$ cat config.mk
export PLATFORM = ihp-sg13g2
export DESIGN_NAME = clock_set_ctrl_flat
export DESIGN_NICKNAME = d
export VERILOG_FILES = /design/src/rtl/clock_set_ctrl_if.sv /design/src/rtl/clock_set_ctrl.sv /design/src/flat_wrapper.sv
export SDC_FILE = /design/constraint.sdc
export NUM_CORES = 1
export LEC_CHECK = 0
export BUFFER_PORTS_ARGS = -buffer_cell sg13g2_buf_4
export CORE_MARGIN = 20
export CORE_UTILIZATION = 50
export CTS_CLUSTER_DIAMETER = 200
export DETAILED_ROUTE_END_ITERATION = 12
export PLACE_DENSITY_LB_ADDON = 0.25
export SYNTH_ARGS = -nofsm -noshare
export SYNTH_HDL_FRONTEND = slang
export SYNTH_SLANG_ARGS = --single-unit
$ cat constraint.sdc
create_clock -name clk_50Mhz -period 1.4 [get_ports clk_50Mhz]
set_input_delay 0.28 -clock clk_50Mhz [delete_from_list [all_inputs] [get_ports clk_50Mhz]]
set_output_delay 0.28 -clock clk_50Mhz [all_outputs]
set_load 0.01 [all_outputs]
$ cat src/rtl/clock_set_ctrl_if.sv
// rtl/clock_set_ctrl_if.sv - tick/button inputs and time/edit display outputs of clock_set_ctrl
interface clock_set_ctrl_if;
  logic       tick_1hz;
  logic       btn_mode;
  logic       btn_inc;
  logic [4:0] hour;
  logic [5:0] min;
  logic [5:0] sec;
  logic [1:0] edit_sel;
  logic       blink;

  modport master (
    output tick_1hz, btn_mode, btn_inc,
    input  hour, min, sec, edit_sel, blink
  );

  modport slave (
    input  tick_1hz, btn_mode, btn_inc,
    output hour, min, sec, edit_sel, blink
  );
endinterface

$ cat src/rtl/clock_set_ctrl.sv
// rtl/clock_set_ctrl.sv - run/set timekeeping controller for the clock display path
module clock_set_ctrl #(
  parameter bit H24       = 1'b1,
  parameter int TIMEOUT_S = 10
) (
  input  logic             clk_50Mhz,
  input  logic             rst_n,
  clock_set_ctrl_if.slave  cs
);

  typedef enum logic [1:0] {
    RUN   = 2'd0,
    SET_H = 2'd1,
    SET_M = 2'd2,
    SET_S = 2'd3
  } state_t;

  localparam logic [4:0] HOUR_RST = H24 ? 5'd0 : 5'd12;
  localparam logic [5:0] TO_LIM   = 6'(TIMEOUT_S);

  state_t     state;
  logic [4:0] hour_q;
  logic [5:0] min_q;
  logic [5:0] sec_q;
  logic       blink_q;
  logic [5:0] to_cnt;
  logic       btn_mode_q;
  logic       btn_inc_q;
  logic       mode_evt;
  logic       inc_evt;

  // Minutes and seconds share the same 0..59 wrap.
  function automatic logic [5:0] inc60(input logic [5:0] v);
    return (v == 6'd59) ? 6'd0 : v + 6'd1;
  endfunction

  // Hour wraps 23->0 in 24-hour mode, 12->1 in 12-hour mode.
  function automatic logic [4:0] inc_hour(input logic [4:0] v);
    if (H24) return (v == 5'd23) ? 5'd0 : v + 5'd1;
    else     return (v == 5'd12) ? 5'd1 : v + 5'd1;
  endfunction

  assign mode_evt = cs.btn_mode & ~btn_mode_q;
  assign inc_evt  = cs.btn_inc  & ~btn_inc_q;

  // Button history; reset high so a button held through reset gives no edge.
  always_ff @(posedge clk_50Mhz or negedge rst_n) begin
    if (!rst_n) begin
      btn_mode_q <= 1'b1;
      btn_inc_q  <= 1'b1;
    end else begin
      btn_mode_q <= cs.btn_mode;
      btn_inc_q  <= cs.btn_inc;
    end
  end

  // Run/set FSM with time counters, edit timeout and blink.
  always_ff @(posedge clk_50Mhz or negedge rst_n) begin
    if (!rst_n) begin
      state   <= RUN;
      hour_q  <= HOUR_RST;
      min_q   <= 6'd0;
      sec_q   <= 6'd0;
      blink_q <= 1'b0;
      to_cnt  <= 6'd0;
    end else begin
      case (state)
        RUN: begin
          blink_q <= 1'b0;
          to_cnt  <= 6'd0;
          if (cs.tick_1hz) begin
            sec_q <= inc60(sec_q);
            if (sec_q == 6'd59) begin
              min_q <= inc60(min_q);
              if (min_q == 6'd59) hour_q <= inc_hour(hour_q);
            end
          end
          if (mode_evt) state <= SET_H;
        end
        default: begin
          // Expiry outranks a simultaneous mode press; the mode press outranks inc.
          if (to_cnt == TO_LIM) begin
            state   <= RUN;
            to_cnt  <= 6'd0;
            blink_q <= 1'b0;
          end else if (mode_evt) begin
            to_cnt <= 6'd0;
            case (state)
              SET_H:   state <= SET_M;
              SET_M:   state <= SET_S;
              default: begin
                state   <= RUN;
                blink_q <= 1'b0;
              end
            endcase
          end else if (inc_evt) begin
            to_cnt  <= 6'd0;
            blink_q <= 1'b1;
            case (state)
              SET_H:   hour_q <= inc_hour(hour_q);
              SET_M:   min_q  <= inc60(min_q);
              default: sec_q  <= 6'd0;
            endcase
          end else if (cs.tick_1hz) begin
            blink_q <= ~blink_q;
            to_cnt  <= to_cnt + 6'd1;
          end
        end
      endcase
    end
  end

  assign cs.hour     = hour_q;
  assign cs.min      = min_q;
  assign cs.sec      = sec_q;
  assign cs.edit_sel = state;
  assign cs.blink    = blink_q;

endmodule

$ cat src/flat_wrapper.sv
// flat-port wrapper written by rule: the top's interface ports become plain ports
module clock_set_ctrl_flat 
#(
  parameter bit H24       = 1'b1,
  parameter int TIMEOUT_S = 10
)
  (clk_50Mhz, rst_n, cs_tick_1hz, cs_btn_mode, cs_btn_inc, cs_hour, cs_min, cs_sec, cs_edit_sel, cs_blink);
  clock_set_ctrl_if cs_i ();
  input  logic clk_50Mhz;
  input  logic rst_n;
  input wire logic [$bits(cs_i.tick_1hz)-1:0] cs_tick_1hz;
  input wire logic [$bits(cs_i.btn_mode)-1:0] cs_btn_mode;
  input wire logic [$bits(cs_i.btn_inc)-1:0] cs_btn_inc;
  output wire logic [$bits(cs_i.hour)-1:0] cs_hour;
  output wire logic [$bits(cs_i.min)-1:0] cs_min;
  output wire logic [$bits(cs_i.sec)-1:0] cs_sec;
  output wire logic [$bits(cs_i.edit_sel)-1:0] cs_edit_sel;
  output wire logic [$bits(cs_i.blink)-1:0] cs_blink;
  assign cs_i.tick_1hz = cs_tick_1hz;
  assign cs_i.btn_mode = cs_btn_mode;
  assign cs_i.btn_inc = cs_btn_inc;
  assign cs_hour = cs_i.hour;
  assign cs_min = cs_i.min;
  assign cs_sec = cs_i.sec;
  assign cs_edit_sel = cs_i.edit_sel;
  assign cs_blink = cs_i.blink;
  clock_set_ctrl #(.H24(H24), .TIMEOUT_S(TIMEOUT_S)) u_core (.clk_50Mhz(clk_50Mhz), .rst_n(rst_n), .cs(cs_i));
endmodule
After elaboration in Yosys (flattened, before gate mapping)
Index checks and enable logic that the tools add are counted.
{"block": "word_totals", "ff_bits": 28, "inputBits": 5, "wordCells": 83}
{"block": "classes", "add_sub_neg": 4, "eq_ne": 14, "n_mux": 40, "bitwise": 5, "n_reduce_logical": 12}
{"cell": "two-way mux 6 bit", "n": 20}
{"cell": "two-way mux 5 bit", "n": 9}
{"cell": "adder 6 x 1 -> 6 bit (second input constant)", "n": 3}
{"cell": "== test 6 bit (second input constant)", "n": 2}
{"cell": "two-way mux 2 bit", "n": 4}
{"cell": "inequality test 2 x 1 -> 1 bit (second input constant)", "n": 4}
{"cell": "nonzero test 2 bit", "n": 4}
{"cell": "AND reduction 7 bit", "n": 1}
{"cell": "== test 6 x 4 -> 1 bit (second input constant)", "n": 1}
{"cell": "two-way mux 1 bit", "n": 6}
{"cell": "inequality test 2 bit (second input constant)", "n": 3}
{"cell": "AND reduction 6 bit", "n": 1}
{"cell": "adder 5 x 1 -> 5 bit (second input constant)", "n": 1}
{"cell": "== test 5 bit (second input constant)", "n": 1}
{"cell": "AND reduction 5 bit", "n": 1}
{"cell": "nonzero test 5 bit", "n": 1}
{"cell": "inequality test 4 bit (second input constant)", "n": 1}
{"cell": "case mux 2 bit (2 select lines)", "n": 1}
{"cell": "AND reduction 2 bit", "n": 2}
{"cell": "inverter 1 bit", "n": 3}
{"cell": "AND 1 bit", "n": 2}
{"cell": "== test 2 x 1 -> 1 bit (second input constant)", "n": 1}
{"cell": "== test 2 bit (second input constant)", "n": 1}
{"cell": "logical NOT 2 bit", "n": 1}
{"cell": "OR reduction 2 bit", "n": 1}

Depth between registers and ports, before layout
{"block": "depth", "depth_word": 7, "ltp_mapped": 7, "ltp_nobuf": 5}

Least setup slack after synthesis
Ideal clock, no wire load.
{"block": "synth_timing", "kind": "register -> register", "from": "register u_core.sec_q[0] (netlist: u_core.cs.sec[0])", "to": "register u_core.hour_q[4] (netlist: u_core.cs.hour[4])", "setup_ns": 0.122, "arrival_time_ns": 1.113, "setup_slack_ns": 0.165, "path_stages_with_launch": 6, "cell_sequence": "dfrbpq_1 nand4_1 nor3_2 a22oi_1 nor4_2 mux2_1"}
{"block": "synth_between", "elab_chain_len": 3}
{"element": "from (decl)", "line": "clock_set_ctrl.sv:24", "rtl": "logic [5:0] sec_q;"}
{"element": "from (signal assigned)", "line": "clock_set_ctrl.sv:72", "rtl": "sec_q <= inc60(sec_q);"}
{"element": "== test 6 bit", "line": "clock_set_ctrl.sv:73", "rtl": "if (sec_q == 6'd59) begin"}
{"element": "inequality test 2 x 1 -> 1 bit (no line)"}
{"element": "AND reduction 7 bit (no line)"}
{"element": "to (signal assigned)", "line": "clock_set_ctrl.sv:75", "rtl": "if (min_q == 6'd59) hour_q <= inc_hour(hour_q);"}
{"element": "to (signal assigned)", "line": "clock_set_ctrl.sv:100", "rtl": "SET_H: hour_q <= inc_hour(hour_q);"}
{"element": "to (decl)", "line": "clock_set_ctrl.sv:22", "rtl": "logic [4:0] hour_q;"}
No other way between the ends.
A chain may end at the register's enable or synchronous reset.

Worst setup path in the final report
{"block": "layout_timing", "from": "register u_core.sec_q[3] (netlist: u_core.cs.sec[3])", "to": "register u_core.min_q[5] (netlist: u_core.cs.min[5])"}
{"block": "layout_between", "elab_chain_len": 3}
{"element": "== test 6 bit", "line": "clock_set_ctrl.sv:73"}
{"element": "inequality test 2 x 1 -> 1 bit (no line)"}
{"element": "AND reduction 6 bit (no line)"}
{"element": "to (signal assigned)", "line": "clock_set_ctrl.sv:74", "rtl": "min_q <= inc60(min_q);"}
{"element": "to (signal assigned)", "line": "clock_set_ctrl.sv:101", "rtl": "SET_M: min_q <= inc60(min_q);"}
{"element": "to (decl)", "line": "clock_set_ctrl.sv:23", "rtl": "logic [5:0] min_q;"}
No other way between the ends.

==> metrics.yaml <==
sta:
  hold_violations: 0
  timing.setup.tns_ns: 0
  fmax_mhz: 773
  tightest_slew_ns: 0.363
  period_share_pct: 92.5
  setup_viol: 0
  slew_violations: 0
  slew-limit-headroom_pct: 85.5
  drv_fanout: 0
  period_needed_ns: 1.29
  finalClockSkew_ns: 0.00244
  rsz0062_at_grt: "false"
route:
  route.detailed.drc: 0
  drt_iter0_drc: 67
  wl_per_cell_um: 22.7
  totalWireLength_um: 4570
  via_count: 1240
  drt_pass1_iterations: 4
  final_antenna_net_count: 0
  viasPerCell: 6.17
synth:
  avgSynthCellArea_um2: 16.5
  syn-cell-area_um2: 2710
  syn_nets: 169
  yosysWarnings: 1
  synth_xor_area_share_pct: 6.97
  syn-instance-count: 164
  ys_ff_latch: 28
  synthMuxAreaShare_pct: 4.02
  synth_seq_area_share_pct: 50.6
  synthSimpleGateAreaFrac_pct: 26.0
  synth_comb_area_leader: "simple AND/OR/NAND/NOR gates"
  synth_cell_types: 27
  synth_compound_area_share_pct: 8.23
worst_hold_path:
  worstHoldEndpoint: "u_core.btn_mode_q"
  hold_path.class: "input pin to flop"
  holdPathStages: 2
  hold_start: "cs_btn_mode"
clocking:
  cts_hold_buf: 0
  clockBufferDepth: 2
  cts_root_buffer: "buf_4"
  htree_num_levels: 2
  post_cts_resized: 0
  clk_pin_slew_ns: 0.05
  cts_sinks: 28
  cts_tree: "done"
  cts_buffers: 5
  clk_latency_ns: 0.20
  cts_setup_buffers: 0
setup_path:
  max_stage_delay_ns: 0.24
  regToRegSetupSlack_ns: 0.11
  crit_slowest_cell: "dfrbpq_1"
  worstReg2RegStart: "u_core.cs.sec[3]"
  crit_fanout: 6
  reg2reg_to: "u_core.cs.min[5]"
  cp.required_ns: 1.49
  start_kind: "flop"
  worstPathArrival_ns: 1.38
  reg2reg_depth: 5
  crit_chain: "nand4_1 -> nor3_2 -> o21ai_1 -> nor4_1 -> mux2_1"
  path_class: "flop to flop"
  worstSetupEndpointType: "flop"
power:
  peakVddDrop_v: 0.00635
  power.density_nw_per_um2: 853
  power.leakage_nw: 132
  fin_total_pwr_w: 0.00272
floorplanning:
  rows: 18
  start_util_pct: 54.2
  io_pins: 25
  well_tap_count: 0
  die_w_um: 114
  die_h_um: 114
  core_um2: 5000
  die_area_um2: 12900
run:
  maxCapViolations: 0
cells_and_area:
  area_growth_syn_to_layout_pct: 17.6
  antenna_cells: 0
  final_nets: 208
  layout-drive-gt1-share_pct: 16.9
  final_util_pct: 63.8
  final_area_um2: 3190
placed_design:
  place_hpwl_um: 3610
  gp_congestion: 0.485
  numPortBuffers: 24
  placed_cell_area_um2: 3110
global_route:
  first_global_vias: 1224
  antenna_found_initial: 0
  grt.total_usage_pct: 5.23
  grt-ovfl-total: 0
  grt_max_degree: 9
  grt_pass1_wl_um: 7500
outcome:
  outcome: "finished clean"
==> cells by family after synthesis <==
| group | Yosys count |
|---|---|
| compound gates | 22 |
| xor+xnor | 13 |
| buf+inv | 19 |
| flops | 28 |
| mux | 6 |
| simple gates | 76 |
==> synthesized netlist by cell type (all sizes together) <==
library cell	instances	share of area, %
a21o	2	0.94
a21oi	6	2.2
a22oi	6	2.4
and2	5	1.7
and3	1	0.47
and4	1	0.54
buf	4	1.1
dfrbpq	28	51
inv	15	3.0
mux2	6	4.0
nand2	13	3.5
nand2b	2	0.67
nand3	13	4.4
nand4	3	1.2
nor2	18	4.8
nor2b	3	1.0
nor3	6	2.5
nor4	8	3.6
o21ai	8	2.7
or3	1	0.54
or4	2	1.1
xnor2	8	4.3
xor2	5	2.7
==> stage by stage <==
step / setup WS (ns) / std cells / hold slack (ns)
floorplan: 0.165 / 164 / 0.291
global placement: 0.159 / 196 / 0.284
detailed placement: 0.107 / 196 / 0.295
CTS: 0.104 / 201 / 0.198
global route: 0.0231 / 201 / 0.191
finish: 0.106 / 201 / 0.200
==> worst max path at each step <==
stage	from	to	slack [ns]	cells after the start
5_1_grt	u_core.cs.sec[3]	u_core.cs.hour[4]	0.02	5
4_1_cts	u_core.cs.sec[1]	u_core.cs.hour[4]	0.10	5
2_1_floorplan	u_core.cs.sec[0]	u_core.cs.hour[4]	0.16	5
6_report	u_core.cs.sec[3]	u_core.cs.min[5]	0.11	5
3_3_place_gp	cs_btn_mode	u_core.cs.min[5]	0.16	6
3_5_place_dp	u_core.cs.sec[4]	u_core.cs.hour[4]	0.11	5
==> critical path: cells and delay by family (launching register included) <==
kind,cells,cell delay (ns)
muxes,1,0.20
and+or+nand+nor,3,0.59
AOI/OAI and AO/OA,1,0.15
DFF,1,0.24
==> state kept, by name, indices dropped and copies added (netlist names) <==
name                flops
u_core.cs.min           6
u_core.cs.sec           6
u_core.to_cnt           6
u_core.cs.hour          5
u_core.cs.edit_sel      2
u_core.btn_inc_q        1
u_core.btn_mode_q       1
u_core.cs.blink         1
==> report_power, final <==
group / switching [W] / total (W) / internal (W)
clock: 0.000165 / 0.000297 / 0.000132
combinational: 0.000422 / 0.000853 / 0.000430
sequential: 0.000163 / 0.00157 / 0.00140
==> metal layers <==
layer / routed length, um / GRT usage [%]
Metal5: 0 / 0
Metal4: 57 / 0
Metal3: 2080 / 8.04
Metal2: 2430 / 13.6
==> cell usage in the layout, fill, tap and decap left out, drive strengths merged, types with 5 or more instances in the layout <==
cell,instances
a22oi,6
nor2,18
inv,15
nand3,13
xnor2,8
buf,41
dfrbpq,28
and2,5
a21oi,6
xor2,5
mux2,6
nor3,6
nor4,8
o21ai,8
nand2,13
==> area by class of cell <==
cell class,count,area [um2]
inverter,15,81.6
clock buffer,5,72.6
multi-input combinational,117,1220
sequential,28,1370
timing repair buffer,36,435
fill,250,1810
Note: power is estimated with default switching activity, not from simulation.
